$ cat config.mk
export PLATFORM = ihp-sg13g2
export DESIGN_NAME = ahb2apb_bridge_flat
export DESIGN_NICKNAME = d
export VERILOG_FILES = /design/src/rtl/ahb_params_pkg.sv /design/src/rtl/ahb2apb_bridge_if.sv /design/src/rtl/ahb2apb_bridge_decoder.sv /design/src/rtl/ahb2apb_bridge.sv /design/src/flat_wrapper.sv
export SDC_FILE = /design/constraint.sdc
export NUM_CORES = 1
export LEC_CHECK = 0
export ABC_AREA = 0
export BUFFER_PORTS_ARGS = -buffer_cell sg13g2_buf_2
export CORE_MARGIN = 20
export CORE_UTILIZATION = 25
export CTS_BUF_LIST = sg13g2_buf_4 sg13g2_buf_8
export CTS_CLUSTER_SIZE = 8
export DETAILED_ROUTE_END_ITERATION = 6
export HOLD_SLACK_MARGIN = 0.03
export MAX_ROUTING_LAYER = Metal4
export SLEW_MARGIN = 20
export SYNTH_ARGS = -nofsm -noshare
export SYNTH_HDL_FRONTEND = slang
export SYNTH_HIERARCHICAL = 1
export SYNTH_SLANG_ARGS = --single-unit
export TNS_END_PERCENT = 10
$ cat constraint.sdc
create_clock -name HCLK -period 3.6 [get_ports HCLK]
set_input_delay 1.08 -clock HCLK [delete_from_list [all_inputs] [get_ports HCLK]]
set_output_delay 1.08 -clock HCLK [all_outputs]
set_load 0.01 [all_outputs]
$ cat src/rtl/ahb_params_pkg.sv
// rtl/ahb_params_pkg.sv - shared AHB/APB bus types and bridge parameters
package ahb_params_pkg;

    localparam int ADDR_WIDTH       = 32;
    localparam int DATA_WIDTH       = 32;
    localparam int NO_OF_APB_SLAVES = 4;
    localparam int APB_SLOT_LSB     = 12;

    typedef enum logic [1:0] {
        HTRANS_IDLE   = 2'b00,
        HTRANS_BUSY   = 2'b01,
        HTRANS_NONSEQ = 2'b10,
        HTRANS_SEQ    = 2'b11
    } htrans_e;

    typedef enum logic [1:0] {
        HRESP_OKAY  = 2'b00,
        HRESP_ERROR = 2'b01,
        HRESP_RETRY = 2'b10,
        HRESP_SPLIT = 2'b11
    } hresp_e;

    typedef enum logic [2:0] {
        ST_IDLE   = 3'd0,
        ST_SETUP  = 3'd1,
        ST_ACCESS = 3'd2,
        ST_ERR1   = 3'd3,
        ST_ERR2   = 3'd4
    } apb_state_e;

    // Slot field is one value wider than the largest legal index so that
    // out-of-range slots (e.g. 5 with 4 slaves) are visible and flagged.
    function automatic int slot_width(input int n_slaves);
        return $clog2(n_slaves + 1);
    endfunction

endpackage

$ cat src/rtl/ahb2apb_bridge_if.sv
// rtl/ahb2apb_bridge_if.sv - AHB slave side and APB master side signals of the bridge
//
// Modports:
//   slave  - the bridge view: AHB slave inputs/outputs plus the APB master outputs
//   master - the environment view: AHB master plus the APB peripheral segment
interface ahb2apb_bridge_if
    import ahb_params_pkg::*;
#(
    parameter int ADDR_W = ADDR_WIDTH,
    parameter int DATA_W = DATA_WIDTH,
    parameter int N_SLV  = NO_OF_APB_SLAVES
);
    logic              HSEL;
    logic [ADDR_W-1:0] HADDR;
    logic [1:0]        HTRANS;
    logic              HWRITE;
    logic [2:0]        HSIZE;
    logic [DATA_W-1:0] HWDATA;
    logic              HREADY;
    logic              HREADYOUT;
    logic [DATA_W-1:0] HRDATA;
    logic [1:0]        HRESP;

    logic [ADDR_W-1:0] PADDR;
    logic [N_SLV-1:0]  PSEL;
    logic              PENABLE;
    logic              PWRITE;
    logic [DATA_W-1:0] PWDATA;
    logic [DATA_W-1:0] PRDATA;
    logic              PREADY;
    logic              PSLVERR;

    modport slave (
        input  HSEL, HADDR, HTRANS, HWRITE, HSIZE, HWDATA, HREADY,
        output HREADYOUT, HRDATA, HRESP,
        output PADDR, PSEL, PENABLE, PWRITE, PWDATA,
        input  PRDATA, PREADY, PSLVERR
    );

    modport master (
        output HSEL, HADDR, HTRANS, HWRITE, HSIZE, HWDATA, HREADY,
        input  HREADYOUT, HRDATA, HRESP,
        input  PADDR, PSEL, PENABLE, PWRITE, PWDATA,
        output PRDATA, PREADY, PSLVERR
    );

endinterface

$ cat src/rtl/ahb2apb_bridge_decoder.sv
// rtl/ahb2apb_bridge_decoder.sv - combinational APB slot decoder
//
// Ports:
//   slot       in  slot-index field taken from HADDR
//   psel       out one-hot select for the addressed APB slave
//   decode_err out slot index has no APB slave behind it
module apb_slave_decoder #(
    parameter int NO_OF_APB_SLAVES = 4,
    parameter int SLOT_W           = 3
) (
    input  logic [SLOT_W-1:0]           slot,
    output logic [NO_OF_APB_SLAVES-1:0] psel,
    output logic                        decode_err
);

    always_comb begin
        psel       = '0;
        decode_err = 1'b1;
        for (int i = 0; i < NO_OF_APB_SLAVES; i++) begin
            if (slot == SLOT_W'(i)) begin
                psel[i]    = 1'b1;
                decode_err = 1'b0;
            end
        end
    end

endmodule

$ cat src/rtl/ahb2apb_bridge.sv
// rtl/ahb2apb_bridge.sv - AHB slave to APB master bridge
//
// Ports:
//   HCLK    in  bus clock, rising edge
//   HRESETn in  asynchronous active-low reset
//   bus     slave modport: AHB slave signals in/out, APB master signals out/in
//
// Each accepted NONSEQ/SEQ transfer becomes one APB SETUP/ACCESS pair; the AHB
// data phase is stretched with HREADYOUT=0 until the APB slave completes.
// Decode errors and PSLVERR both produce the two-cycle AHB ERROR response.
module ahb2apb_bridge
    import ahb_params_pkg::*;
#(
    parameter int ADDR_WIDTH       = ahb_params_pkg::ADDR_WIDTH,
    parameter int DATA_WIDTH       = ahb_params_pkg::DATA_WIDTH,
    parameter int NO_OF_APB_SLAVES = ahb_params_pkg::NO_OF_APB_SLAVES,
    parameter int APB_SLOT_LSB     = ahb_params_pkg::APB_SLOT_LSB
) (
    input  logic            HCLK,
    input  logic            HRESETn,
    ahb2apb_bridge_if.slave bus
);

    localparam int SLOT_W = slot_width(NO_OF_APB_SLAVES);

    apb_state_e                  state_q, state_d;
    logic [NO_OF_APB_SLAVES-1:0] psel_dec;
    logic [NO_OF_APB_SLAVES-1:0] psel_q;
    logic                        dec_err;
    logic [ADDR_WIDTH-1:0]       paddr_q;
    logic                        pwrite_q;
    logic [DATA_WIDTH-1:0]       hrdata_q;
    logic                        accept;
    logic                        xfer_err;
    logic                        apb_phase;
    logic                        active_trans;

    apb_slave_decoder #(
        .NO_OF_APB_SLAVES (NO_OF_APB_SLAVES),
        .SLOT_W           (SLOT_W)
    ) u_decoder (
        .slot       (bus.HADDR[APB_SLOT_LSB +: SLOT_W]),
        .psel       (psel_dec),
        .decode_err (dec_err)
    );

    assign active_trans = (bus.HTRANS == HTRANS_NONSEQ) || (bus.HTRANS == HTRANS_SEQ);

    // New address phases are only sampled while the bridge is not holding a
    // data phase: IDLE, or the second ERROR cycle where HREADYOUT is high.
    assign accept = ((state_q == ST_IDLE) || (state_q == ST_ERR2))
                    && bus.HSEL && bus.HREADY && active_trans;

    assign xfer_err = dec_err || (bus.HSIZE > 3'b010);

    always_ff @(posedge HCLK or negedge HRESETn) begin
        if (!HRESETn) begin
            state_q  <= ST_IDLE;
            paddr_q  <= '0;
            pwrite_q <= 1'b0;
            psel_q   <= '0;
            hrdata_q <= '0;
        end else begin
            state_q <= state_d;
            if (accept) begin
                paddr_q  <= bus.HADDR;
                pwrite_q <= bus.HWRITE;
                psel_q   <= psel_dec;
            end
            if ((state_q == ST_ACCESS) && bus.PREADY && !bus.PSLVERR && !pwrite_q) begin
                hrdata_q <= bus.PRDATA;
            end
        end
    end

    always_comb begin
        state_d = state_q;
        unique case (state_q)
            ST_IDLE, ST_ERR2: begin
                if (accept) begin
                    state_d = xfer_err ? ST_ERR1 : ST_SETUP;
                end else begin
                    state_d = ST_IDLE;
                end
            end
            ST_SETUP:  state_d = ST_ACCESS;
            ST_ACCESS: begin
                if (bus.PREADY) begin
                    state_d = bus.PSLVERR ? ST_ERR1 : ST_IDLE;
                end
            end
            ST_ERR1:   state_d = ST_ERR2;
            default:   state_d = ST_IDLE;
        endcase
    end

    assign apb_phase = (state_q == ST_SETUP) || (state_q == ST_ACCESS);

    assign bus.PSEL      = apb_phase ? psel_q : '0;
    assign bus.PENABLE   = (state_q == ST_ACCESS);
    assign bus.PADDR     = paddr_q;
    assign bus.PWRITE    = pwrite_q;
    // HWDATA is stable for the whole stretched data phase, so it is passed
    // straight through rather than registered.
    assign bus.PWDATA    = (apb_phase && pwrite_q) ? bus.HWDATA : '0;

    assign bus.HREADYOUT = !(apb_phase || (state_q == ST_ERR1));
    assign bus.HRESP     = ((state_q == ST_ERR1) || (state_q == ST_ERR2)) ? HRESP_ERROR : HRESP_OKAY;
    assign bus.HRDATA    = hrdata_q;

endmodule

$ cat src/flat_wrapper.sv
// flat-port wrapper written by rule: the top's interface ports become plain ports
module ahb2apb_bridge_flat import ahb_params_pkg::*;
#(
    parameter int ADDR_WIDTH       = ahb_params_pkg::ADDR_WIDTH,
    parameter int DATA_WIDTH       = ahb_params_pkg::DATA_WIDTH,
    parameter int NO_OF_APB_SLAVES = ahb_params_pkg::NO_OF_APB_SLAVES,
    parameter int APB_SLOT_LSB     = ahb_params_pkg::APB_SLOT_LSB
)
  (HCLK, HRESETn, bus_HSEL, bus_HADDR, bus_HTRANS, bus_HWRITE, bus_HSIZE, bus_HWDATA, bus_HREADY, bus_HREADYOUT, bus_HRDATA, bus_HRESP, bus_PADDR, bus_PSEL, bus_PENABLE, bus_PWRITE, bus_PWDATA, bus_PRDATA, bus_PREADY, bus_PSLVERR);
  ahb2apb_bridge_if bus_i ();
  input  logic HCLK;
  input  logic HRESETn;
  input wire logic [$bits(bus_i.HSEL)-1:0] bus_HSEL;
  input wire logic [$bits(bus_i.HADDR)-1:0] bus_HADDR;
  input wire logic [$bits(bus_i.HTRANS)-1:0] bus_HTRANS;
  input wire logic [$bits(bus_i.HWRITE)-1:0] bus_HWRITE;
  input wire logic [$bits(bus_i.HSIZE)-1:0] bus_HSIZE;
  input wire logic [$bits(bus_i.HWDATA)-1:0] bus_HWDATA;
  input wire logic [$bits(bus_i.HREADY)-1:0] bus_HREADY;
  output wire logic [$bits(bus_i.HREADYOUT)-1:0] bus_HREADYOUT;
  output wire logic [$bits(bus_i.HRDATA)-1:0] bus_HRDATA;
  output wire logic [$bits(bus_i.HRESP)-1:0] bus_HRESP;
  output wire logic [$bits(bus_i.PADDR)-1:0] bus_PADDR;
  output wire logic [$bits(bus_i.PSEL)-1:0] bus_PSEL;
  output wire logic [$bits(bus_i.PENABLE)-1:0] bus_PENABLE;
  output wire logic [$bits(bus_i.PWRITE)-1:0] bus_PWRITE;
  output wire logic [$bits(bus_i.PWDATA)-1:0] bus_PWDATA;
  input wire logic [$bits(bus_i.PRDATA)-1:0] bus_PRDATA;
  input wire logic [$bits(bus_i.PREADY)-1:0] bus_PREADY;
  input wire logic [$bits(bus_i.PSLVERR)-1:0] bus_PSLVERR;
  assign bus_i.HSEL = bus_HSEL;
  assign bus_i.HADDR = bus_HADDR;
  assign bus_i.HTRANS = bus_HTRANS;
  assign bus_i.HWRITE = bus_HWRITE;
  assign bus_i.HSIZE = bus_HSIZE;
  assign bus_i.HWDATA = bus_HWDATA;
  assign bus_i.HREADY = bus_HREADY;
  assign bus_HREADYOUT = bus_i.HREADYOUT;
  assign bus_HRDATA = bus_i.HRDATA;
  assign bus_HRESP = bus_i.HRESP;
  assign bus_PADDR = bus_i.PADDR;
  assign bus_PSEL = bus_i.PSEL;
  assign bus_PENABLE = bus_i.PENABLE;
  assign bus_PWRITE = bus_i.PWRITE;
  assign bus_PWDATA = bus_i.PWDATA;
  assign bus_i.PRDATA = bus_PRDATA;
  assign bus_i.PREADY = bus_PREADY;
  assign bus_i.PSLVERR = bus_PSLVERR;
  ahb2apb_bridge #(.ADDR_WIDTH(ADDR_WIDTH), .DATA_WIDTH(DATA_WIDTH), .NO_OF_APB_SLAVES(NO_OF_APB_SLAVES), .APB_SLOT_LSB(APB_SLOT_LSB)) u_core (.HCLK(HCLK), .HRESETn(HRESETn), .bus(bus_i));
endmodule
After elaboration in Yosys (flattened, before gate mapping)

Cells that the tools add are included.

$lt $le $gt $ge: 1
Eq/ne operators: 10
Multiplexer cells: 16
Reductions and logical operators: 19

Operators with widths:

| kind                 | count |
|---|---|
| $mux W32             | 1 |
| $eq A3 B2 Y1 const B | 4 |
| $pmux W3 S4          | 1 |
| $mux W1              | 9 |
| $logic_and A1 B1 Y1  | 7 |
| $eq A3 B1 Y1 const B | 2 |
| $logic_not A3 Y1     | 2 |
| $logic_or A1 B1 Y1   | 6 |
| $mux W3              | 2 |
| $eq A2 B2 Y1 const B | 2 |
| $mux W2              | 2 |
| $mux W4              | 1 |
| $eq A3 B3 Y1 const B | 1 |
| $gt A3 B2 Y1 const B | 1 |
| $logic_not A1 Y1     | 3 |
| $ne A2 B1 Y1 const B | 1 |
| $reduce_or A2 Y1     | 1 |

Register bits after elaboration: 72
Output and inout bits: 105
Word-level logic and storage cells: 51

Logic depth before layout (Yosys ltp)

Gate-level depths: netlist of the first run.

Depth after elaboration: 9
Depth in mapped cells: 7
Mapped depth without buffers: 4

Cells and area by module

Netlist of the first run, hierarchy kept.

Modules (own cells, without submodules):

| module            | times used | cells an instance | area an instance (µm²) | sequential area each (µm²) |
|---|---|---|---|---|
| ahb2apb_bridge    | 1          | 217               | 5,726.2                | 3,527.2 |
| apb_slave_decoder | 1          | 7                 | 90.7                   | 0.0 |

Worst setup path before layout of the first run

Ideal clock, no wire load.

Path kind: input port to output port
Start: input port bus_HWDATA[0]
End: output port bus_PWDATA[0]
Data arrival time: 1.166 ns
Required time: 2.520 ns
Path slack: 1.354 ns
Cell stages on the path: 1
Buffers on the path: 0
Path through: and2_1

Word-level cells in the longest chain between the ends: 1

Ends and longest elaborated chain:

| item            | line                  | source |
|---|---|---|
| start, declared | flat_wrapper.sv:18    | `input wire logic [$bits(bus_i.HWDATA)-1:0] bus_HWDATA;` |
| $mux W32        | ahb2apb_bridge.sv:105 | `assign bus.PWDATA = (apb_phase && pwrite_q) ? bus.HWDATA : '0;` |
| end, declared   | flat_wrapper.sv:27    | `output wire logic [$bits(bus_i.PWDATA)-1:0] bus_PWDATA;` |

Every way passes these cells.

Worst setup path after layout of the first run

Start: register u_core.state_q[0]
End: output port bus_PWDATA[29]

Word-level cells in the longest chain between the ends: 4
Elaborated cells between the ends (all ways): 5
Classes of those cells: 2 x eq/ne; 1 x mux; 2 x reduce/logical

Ends and longest elaborated chain:

| item                                                | line                  | source |
|---|---|---|
| start, declared                                     | ahb2apb_bridge.sv:26  | `apb_state_e state_q, state_d;` |
| start signal, assigned                              | ahb2apb_bridge.sv:64  | `state_q <= state_d;` |
| $eq A3 B1 Y1 / $eq A3 B2 Y1 (equally long branches) | ahb2apb_bridge.sv:97  | `assign apb_phase = (state_q == ST_SETUP) \|\| (state_q == ST_ACCESS);` |
| $logic_or A1 B1 Y1 (*)                              | ahb2apb_bridge.sv:97  |  |
| $logic_and A1 B1 Y1 (*)                             | ahb2apb_bridge.sv:105 |  |
| $mux W32 (*)                                        | ahb2apb_bridge.sv:105 |  |

Every way passes the cells marked *; elsewhere a longest branch is shown, timed or not.

==> results of run 1 <==
==> cell usage in the layout (no fill, tap or decap), drive strengths merged <==
master / n
and4: 1
and2: 39
nor2: 3
inv: 12
dfrbpq: 72
nor3: 5
tielo: 1
a21oi: 4
or2: 3
mux2: 69
nor2b: 4
buf: 253
o21ai: 1
nand2b: 2
xnor2: 1
==> cells by family (layout without fill, tap and decap cells) <==
group           count (synthesis)  count (layout)
xor+xnor                        1               1
buf+inv                        19             265
compound gates                  5               5
other cells                     1               1
mux                            69              69
flops                          72              72
simple gates                   57              57
==> report_power, final <==
part	switching (uW)	internal, uW	total, uW
Clock	223	350	573
Sequential	134	1600	1730
Combinational	405	523	928
==> path summary, 6_finish.rpt <==
path | start | endpoint | slack [ns] | depth (start not counted)
worst max-delay path | u_core/state_q[0] | bus_PWDATA[29] | 1.01 | 7
worst min-delay path | u_core/bus.PADDR[16] | u_core/bus.PADDR[16] | 0.31 | 1
worst max register to register | u_core/state_q[1] | u_core/bus.HRDATA[8] | 2.07 | 6
worst min register to register | u_core/bus.PADDR[16] | u_core/bus.PADDR[16] | 0.31 | 1
max in group asynchronous | HRESETn | u_core/bus.PADDR[27] | 1.82 | 4
min in group asynchronous | HRESETn | u_core/bus.PADDR[31] | 1.10 | 1
==> routing by layer <==
metal   up-vias  share of wire
Metal2     1096           0.45
Metal3        6           0.55
Metal1     1293              -
Metal4        0         0.0014
Metal5        -              0
==> sequential cells by signal, indices dropped and copies added, names as in the netlist <==
signal	cells
u_core/bus.PADDR	32
u_core/bus.PWRITE	1
u_core/bus.HRDATA	32
u_core/state_q	3
u_core/psel_q	4
==> through the flow <==
stage               power, uW  utilization  std cells
floorplan                2218            -        224
global placement         2668       0.3355        445
detailed placement       2691       0.3355        445
CTS                      3279       0.3553        470
global route             3397       0.3553        470
finish                   3235       0.3553        470
==> layout make-up <==
type	count	share of cell area
Sequential cell	72	0.4425
Timing Repair Buffer	236	0.2627
Multi-Input combinational cell	132	0.2345
Clock buffer	17	0.05031
Clock inverter	8	0.005463
Inverter	4	0.003642
Tie cell	1	0.0009105
==> critical path, stage by stage (launching register included) <==
cell,delay (ns)
dfrbpq_1,0.24
xnor2_1,0.12
nor2_1,0.20
and2_1,0.18
buf_1,0.16
buf_1,0.17
and2_1,0.12
buf_2,0.08
==> results.toml, run 1 <==
[outcome]
status = "finished, violations left"
violations = "fanout limit"

[cells_and_area]
syn2layout_area_growth_pct = 37.02
layout.nets = 572
regArea_sq_um = 3527
fin_area_sq_um = 7971
multi_input_area_sq_um = 1869
diodes = 0
layout-drive-gt1-share = 0.5043
nFillCells = 1432

[floorplan]
core_sq_um = 22430
start_util = 0.2593
die_area_sq_um = 37070
row_count = 39
die_h_microns = 192.5
die_x_microns = 192.5
n_tap_cell = 0
num_io_pins = 213

[logic_synthesis]
synthXorXnorAreaFrac = 0.002495
synth-seq-cells = 72
synth_cell_types = 24
synth_compound_area_frac = 0.007798
yosys_warnings = 5
synthTopCellsByArea = "dfrbpq_1, mux2_1, and2_1"
ys.flop_type = "dfrbpq_1"
synth_top_area_cell = "dfrbpq_1"
syn_area_sq_um = 5817
synth-simple-area-share = 0.09513
muxShareOfSynthArea = 0.2158
synth_common_cells = "dfrbpq_1, mux2_1, and2_1"
synth_nets = 332
yosys.area.top_type_share = 0.6064
synth_most_common_cell = "dfrbpq_1"
synth-seq-area-share = 0.6064
synth_comb_area_leader = "multiplexers"
synth_area_per_cell_sq_um = 25.97
synth_cells = 224

[clocking]
cts_root_buf = "buf_8"
cts_buffers = 17
clockBufferDepth = 2
ctsHtreeMaxLevel = 4
cts.sinks = 72
cts_tree = "built"
cts_resized = 0
cts-hold-fix-buffers = 0
post_cts.repair.setup_buffers = 0
path_clk_slew_ns = 0.03
clk_latency_ns = 0.23

[detailed_routing]
wl_metal2_microns = 6859
drt.antenna.violating_nets = 0
wl_microns = 15260
drtIter0Drc = 52
post_drt_via_cell_ratio = 5.096
wl_metal4_microns = 22
drc = 0
num_vias = 2395
wl_metal3_microns = 8380
dr.pass1.iters = 4
wire_per_inst_microns = 32.47

[global_route]
gr-usage-metal3 = 0.1036
grt-ovfl-total = 0
antenna_found_initial = 0
grt_busiest_layer = "Metal2"
grt_pass1_wl_microns = 21280
grt_pass1_vias = 2812
grt_max_degree = 17
metal4_usage = 0
grt_use_total = 0.07411
grtUsagemetal2 = 0.1102

[worst_setup_path]
worst_setup_path_end_kind = "output pin"
crit_path_max_fanout = 8
critPathKind = "flop to output pin"
arrival_ns = 1.51
required_ns = 2.52
startpoint_type = "flop"

[worst_hold_path]
worstHoldPathType = "flop to flop"

[placement]
place_congestion = 0.7479
dp_slack_ns = 1.215
portBuffers = 210
dp_hpwl_microns = 12850
place_area_sq_um = 7526

[sta]
drv_fanout = 1
fin_crit_sh = 0.7193
hold_ws_ns = 0.3145
setup_viol = 0
finClkSkew_ns = 0.006328
period_needed_ns = 2.590
worst_slew_pin_slew_ns = 0.2565
slew_violations = 0
finalHoldViolations = 0
max_slew_margin = 0.8977
setup_tns_ns = 0
setup_ws_ns = 1.010
rsz0062_at_grt = "false"
fmax_mhz = 386.2

[flow_run]
max_cap_violations = 0

[power]
power-per-cell-area_nw_per_um2 = 405.8
power_leakage_uw = 0.9577
peakVddDrop_mv = 4.188
Note: power is estimated with default switching activity, not from simulation.
==> inputs of run 2 (changes only) <==
==> constraint.sdc (replaced) <==
create_clock -name HCLK -period 2.48 [get_ports HCLK]
set_input_delay 0.744 -clock HCLK [delete_from_list [all_inputs] [get_ports HCLK]]
set_output_delay 0.744 -clock HCLK [all_outputs]
set_load 0.01 [all_outputs]
==> results.toml, run 2 (synthesized netlist as in run 1, its figures left out) <==
[cells_and_area]
layout.nets = 572
syn2layout_area_growth_pct = 37.15
mostFrequentLayoutCell = "buf_2"
layout-drive-gt1-share = 0.5128
diodes = 0
nFillCells = 1427
utilization = 0.3557
layout_common_cells = "buf_2, dfrbpq_1, mux2_1, and2_1, buf_1"

[worst_setup_path]
cp_cell_sequence = "xnor2_1, nor2_1, and2_1, buf_1, buf_1, and2_1, buf_2"
critPathBufInv = 3
max_stage_delay_ns = 0.24
crit_path_max_fanout = 8
startpoint_type = "flop"
crit_slowest_cell = "dfrbpq_1"
critPathTopFamily = "simple AND/OR/NAND/NOR gates"
critPathKind = "flop to output pin"
arrival_ns = 1.57
reg2reg_from = "u_core/state_q[1]"
worst_setup_path_end_kind = "output pin"
rrSetupSlack_ns = 1.07
rr_endpoint = "u_core/bus.HRDATA[24]"
r2r.worst_path.cells = 5
required_ns = 1.74

[flow_run]
max_cap_violations = 0

[power]
clkPwrFrac = 0.177
p_seq_frac = 0.535
p_sw_frac = 0.2334
peakVddDrop_mv = 3.589
internal_power_uw = 3591
switchingPower_uw = 1094
power_leakage_uw = 0.9607
power_frac_comb = 0.288
power-per-cell-area_nw_per_um2 = 587.3

[detailed_routing]
drc = 0
wl_metal3_microns = 8227
num_vias = 2370
wl_metal2_microns = 6932
wire_per_inst_microns = 32.33
wl_microns = 15190
wl_metal4_microns = 33
drtIter0Drc = 72
drt.antenna.violating_nets = 0
post_drt_via_cell_ratio = 5.043
dr.pass1.iters = 4

[floorplan]
n_tap_cell = 0
start_util = 0.2593
row_count = 39
die_x_microns = 192.5
num_io_pins = 213
core_sq_um = 22430
die_h_microns = 192.5
die_area_sq_um = 37070

[clocking]
cts.sinks = 72
cts-hold-fix-buffers = 0
cts_tree = "built"
clockBufferDepth = 2
post_cts.repair.setup_buffers = 0
cts_buffers = 17
cts_resized = 0
path_clk_slew_ns = 0.03
ctsHtreeMaxLevel = 4
clk_latency_ns = 0.22
cts_root_buf = "buf_8"

[sta]
finalHoldViolations = 0
max_slew_margin = 0.8939
slew_violations = 0
drv_fanout = 1
fin_crit_sh = 0.9349
period_needed_ns = 2.319
setup_viol = 0
rsz0062_at_grt = "false"
worst_slew_pin_slew_ns = 0.2660
setup_tns_ns = 0
fmax_mhz = 431.3
finClkSkew_ns = 0.002973

[global_route]
grt_pass1_wl_microns = 21330
grt-ovfl-total = 0
antenna_found_initial = 0
grt_max_degree = 17
grt_pass1_vias = 2748
grt_use_total = 0.07466

[worst_hold_path]
hold_depth = 1
min_from = "u_core/bus.HRDATA[10]"
hold_path_end = "u_core/bus.HRDATA[10]"
worstHoldPathType = "flop to flop"

[outcome]
violations = "fanout limit"
status = "finished, violations left"

[placement]
dp_hpwl_microns = 12780
portBuffers = 210
place_congestion = 0.7496
-- run 2: power by group through the flow --
| stage | clock network (uW) | registers [uW] | logic [uW] |
|---|---|---|---|
| 3_5_place_dp | 0 | 2520 | 1380 |
| 4_1_cts | 853 | 2520 | 1380 |
| 5_1_grt | 901 | 2560 | 1460 |
| 3_3_place_gp | 0 | 2510 | 1360 |
| 6_report | 829 | 2510 | 1350 |
| 2_1_floorplan | 0 | 2590 | 628 |
-- run 2: metal layers --
metal   global-route usage  share of wire  vias to the layer above
Metal4                   0         0.0022                        0
Metal5                   -              0                        -
Metal1                   -              -                     1294
Metal3              0.1021           0.54                       11
Metal2              0.1139           0.46                     1065
-- run 2: layout make-up --
type	count	area, sq um	area share
repair buffers	236	2101	0.2634
flip-flops and latches	72	3527	0.4421
multi-input cells	132	1869	0.2343
inverters	4	29.03	0.003639
clock inverters	8	43.55	0.005458
clock buffers	17	401.0	0.05026
tie cells	1	7.258	0.0009097
-- run 2: metrics by stage --
stage                     hold slack [ns]  instance area, sq um  std cells  setup slack (ns)  total power [uW]
after floorplan                    0.2978                  5817        224            0.8905              3219
after global placement             0.3079                  7533        445            0.5102              3871
after detailed placement           0.3092                  7533        445            0.4090              3898
after CTS                          0.3178                  7978        470            0.1444              4746
after global routing               0.3268                  7978        470           0.01155              4923
final                              0.3133                  7978        470            0.1613              4685
-- run 2: how the worst max path moves through the flow --
stage	from	endpoint	cells past startpoint	slack, ns
floorplan	u_core/state_q[0]	bus_PWDATA[0]	6	0.89
global placement	u_core/state_q[0]	bus_PWDATA[26]	7	0.51
detailed placement	u_core/state_q[0]	bus_PWDATA[29]	7	0.41
CTS	u_core/state_q[0]	bus_PWDATA[30]	7	0.14
global route	u_core/state_q[0]	bus_PWDATA[26]	7	0.01
finish	u_core/state_q[0]	bus_PWDATA[29]	7	0.16
==> inputs of run 3 (changes only) <==
--- a/config.mk
+++ b/config.mk
@@ -9,12 +9,12 @@
 export BUFFER_PORTS_ARGS = -buffer_cell sg13g2_buf_2
 export CORE_MARGIN = 20
 export CORE_UTILIZATION = 25
-export CTS_BUF_LIST = sg13g2_buf_4 sg13g2_buf_8
+export CTS_BUF_LIST = sg13g2_buf_2
 export CTS_CLUSTER_SIZE = 8
 export DETAILED_ROUTE_END_ITERATION = 6
 export HOLD_SLACK_MARGIN = 0.03
 export MAX_ROUTING_LAYER = Metal4
-export SLEW_MARGIN = 20
+export SLEW_MARGIN = 30
 export SYNTH_ARGS = -nofsm -noshare
 export SYNTH_HDL_FRONTEND = slang
 export SYNTH_HIERARCHICAL = 1
==> results.toml, run 3 (synthesized netlist as in run 1, its figures left out) <==
[outcome]
status = "finished, violations left"
violations = "fanout limit"

[worst_setup_path]
required_ns = 1.74
critPathTopFamily = "simple AND/OR/NAND/NOR gates"
cp_cell_sequence = "xnor2_1, nor2_2, and2_2, buf_1, buf_2, and2_1, buf_2"
critPathKind = "flop to output pin"
arrival_ns = 1.51
crit_path_max_fanout = 8
crit_slowest_cell = "dfrbpq_1"
startpoint_type = "flop"
max_stage_delay_ns = 0.27
critPathBufInv = 3
worst_setup_path_end_kind = "output pin"
crit_top_cell = "buf_2"

[floorplan]
n_tap_cell = 0
start_util = 0.2593
num_io_pins = 213
die_h_microns = 192.5
row_count = 39
die_area_sq_um = 37070
die_x_microns = 192.5
core_sq_um = 22430

[cells_and_area]
diodes = 0
layout-drive-gt1-share = 0.5191
mostFrequentLayoutCell = "buf_2"
syn2layout_area_growth_pct = 33.03
layout.nets = 572
layout_common_cells = "buf_2, dfrbpq_1, mux2_1, and2_1, buf_1"

[power]
peakVddDrop_mv = 3.221
power_leakage_uw = 0.9681
power-per-cell-area_nw_per_um2 = 549.4

[clocking]
cts_buffers = 17
ctsHtreeMaxLevel = 4
path_clk_slew_ns = 0.06
cts.sinks = 72
cts_root_buf = "buf_2"
cts_tree = "built"
clockBufferDepth = 2
clk_latency_ns = 0.33
post_cts.repair.setup_buffers = 0

[detailed_routing]
wire_per_inst_microns = 32.18
wl_metal2_microns = 6846
drc = 0
drtIter0Drc = 92
wl_microns = 15120
dr.pass1.iters = 4
num_vias = 2371
post_drt_via_cell_ratio = 5.045
drt.antenna.violating_nets = 0
wl_metal3_microns = 8239
wl_metal4_microns = 39

[sta]
finClkSkew_ns = 0.01342
finalHoldViolations = 0
fmax_mhz = 443.7
fin_crit_sh = 0.9088
drv_fanout = 1
rsz0062_at_grt = "false"
slew_violations = 0
setup_viol = 0
worst_slew_pin_slew_ns = 0.2649
max_slew_margin = 0.8943
period_needed_ns = 2.254
setup_tns_ns = 0
setup_ws_ns = 0.2262

[global_route]
grt_use_total = 0.07430
antenna_found_initial = 0
grt_max_degree = 17
grt-ovfl-total = 0
grt_pass1_vias = 2733
grt_pass1_wl_microns = 21230

[worst_hold_path]
worstHoldPathType = "flop to flop"

[placement]
place_congestion = 0.7496
portBuffers = 210
dp_hpwl_microns = 12780
dp_slack_ns = 0.4090

[flow_run]
max_cap_violations = 0
run 3: cell types whose count changed in the layout (fill, tap and decap cells not counted):
cell	change
and2_1	-1
and2_2	+1
buf_1	-1
buf_2	+18
buf_8	-17
nor2_1	-1
nor2_2	+1
run 3: final cells by class:
cell class | instances | area [sq um]
Multi-Input combinational cell | 132 | 1874
Inverter | 4 | 29.03
Timing Repair Buffer | 236 | 2103
Clock buffer | 17 | 154.2
Fill cell | 1439 | 14690
Sequential cell | 72 | 3527
Tie cell | 1 | 7.258
Clock inverter | 8 | 43.55
run 3: worst paths after layout:
kind / startpoint / end / slack (ns) / depth (start not counted)
worst min-delay path: u_core/bus.HRDATA[10] / u_core/bus.HRDATA[10] / 0.32 / 1
max in group asynchronous: HRESETn / u_core/bus.PADDR[27] / 1.26 / 4
worst min register to register: u_core/bus.HRDATA[10] / u_core/bus.HRDATA[10] / 0.32 / 1
worst max register to register: u_core/state_q[1] / u_core/bus.HRDATA[24] / 1.05 / 5
min in group asynchronous: HRESETn / u_core/bus.HRDATA[11] / 0.64 / 1
worst max-delay path: u_core/state_q[0] / bus_PWDATA[29] / 0.23 / 7
run 3: metal layers:
layer,part of all wire,up-vias,GRT usage
Metal2,0.45,1064,0.1127
Metal5,0,-,-
Metal4,0.0026,0,0
Metal3,0.54,16,0.1021
Metal1,-,1291,-
run 3: timing repair:
action                     CTS  global route
gates resized for setup      0             3
hold buffers                 0             0
setup endpoints to repair    0            16
run 3: worst reg2reg max path, stage delays in order (launching register included):
cell	delay, ns
dfrbpq_1	0.25
nor2b_2	0.14
nor2b_2	0.15
and2_1	0.28
buf_1	0.27
mux2_1	0.21
run 3: per-stage QoR:
stage               utilization  total power (uW)  instance area, sq um  hold WS [ns]  cells
finish                   0.3450              4252                  7738        0.3213    470
global route             0.3450              4487                  7738        0.3372    470
CTS                      0.3447              4306                  7731        0.3264    470
detailed placement       0.3358              3898                  7533        0.3092    445
global placement         0.3358              3871                  7533        0.3079    445
floorplan                     -              3219                  5817        0.2978    224
run 3: where the power goes:
part	internal (uW)	switching, uW
clock	143	261
combinational	767	587
sequential	2310	186
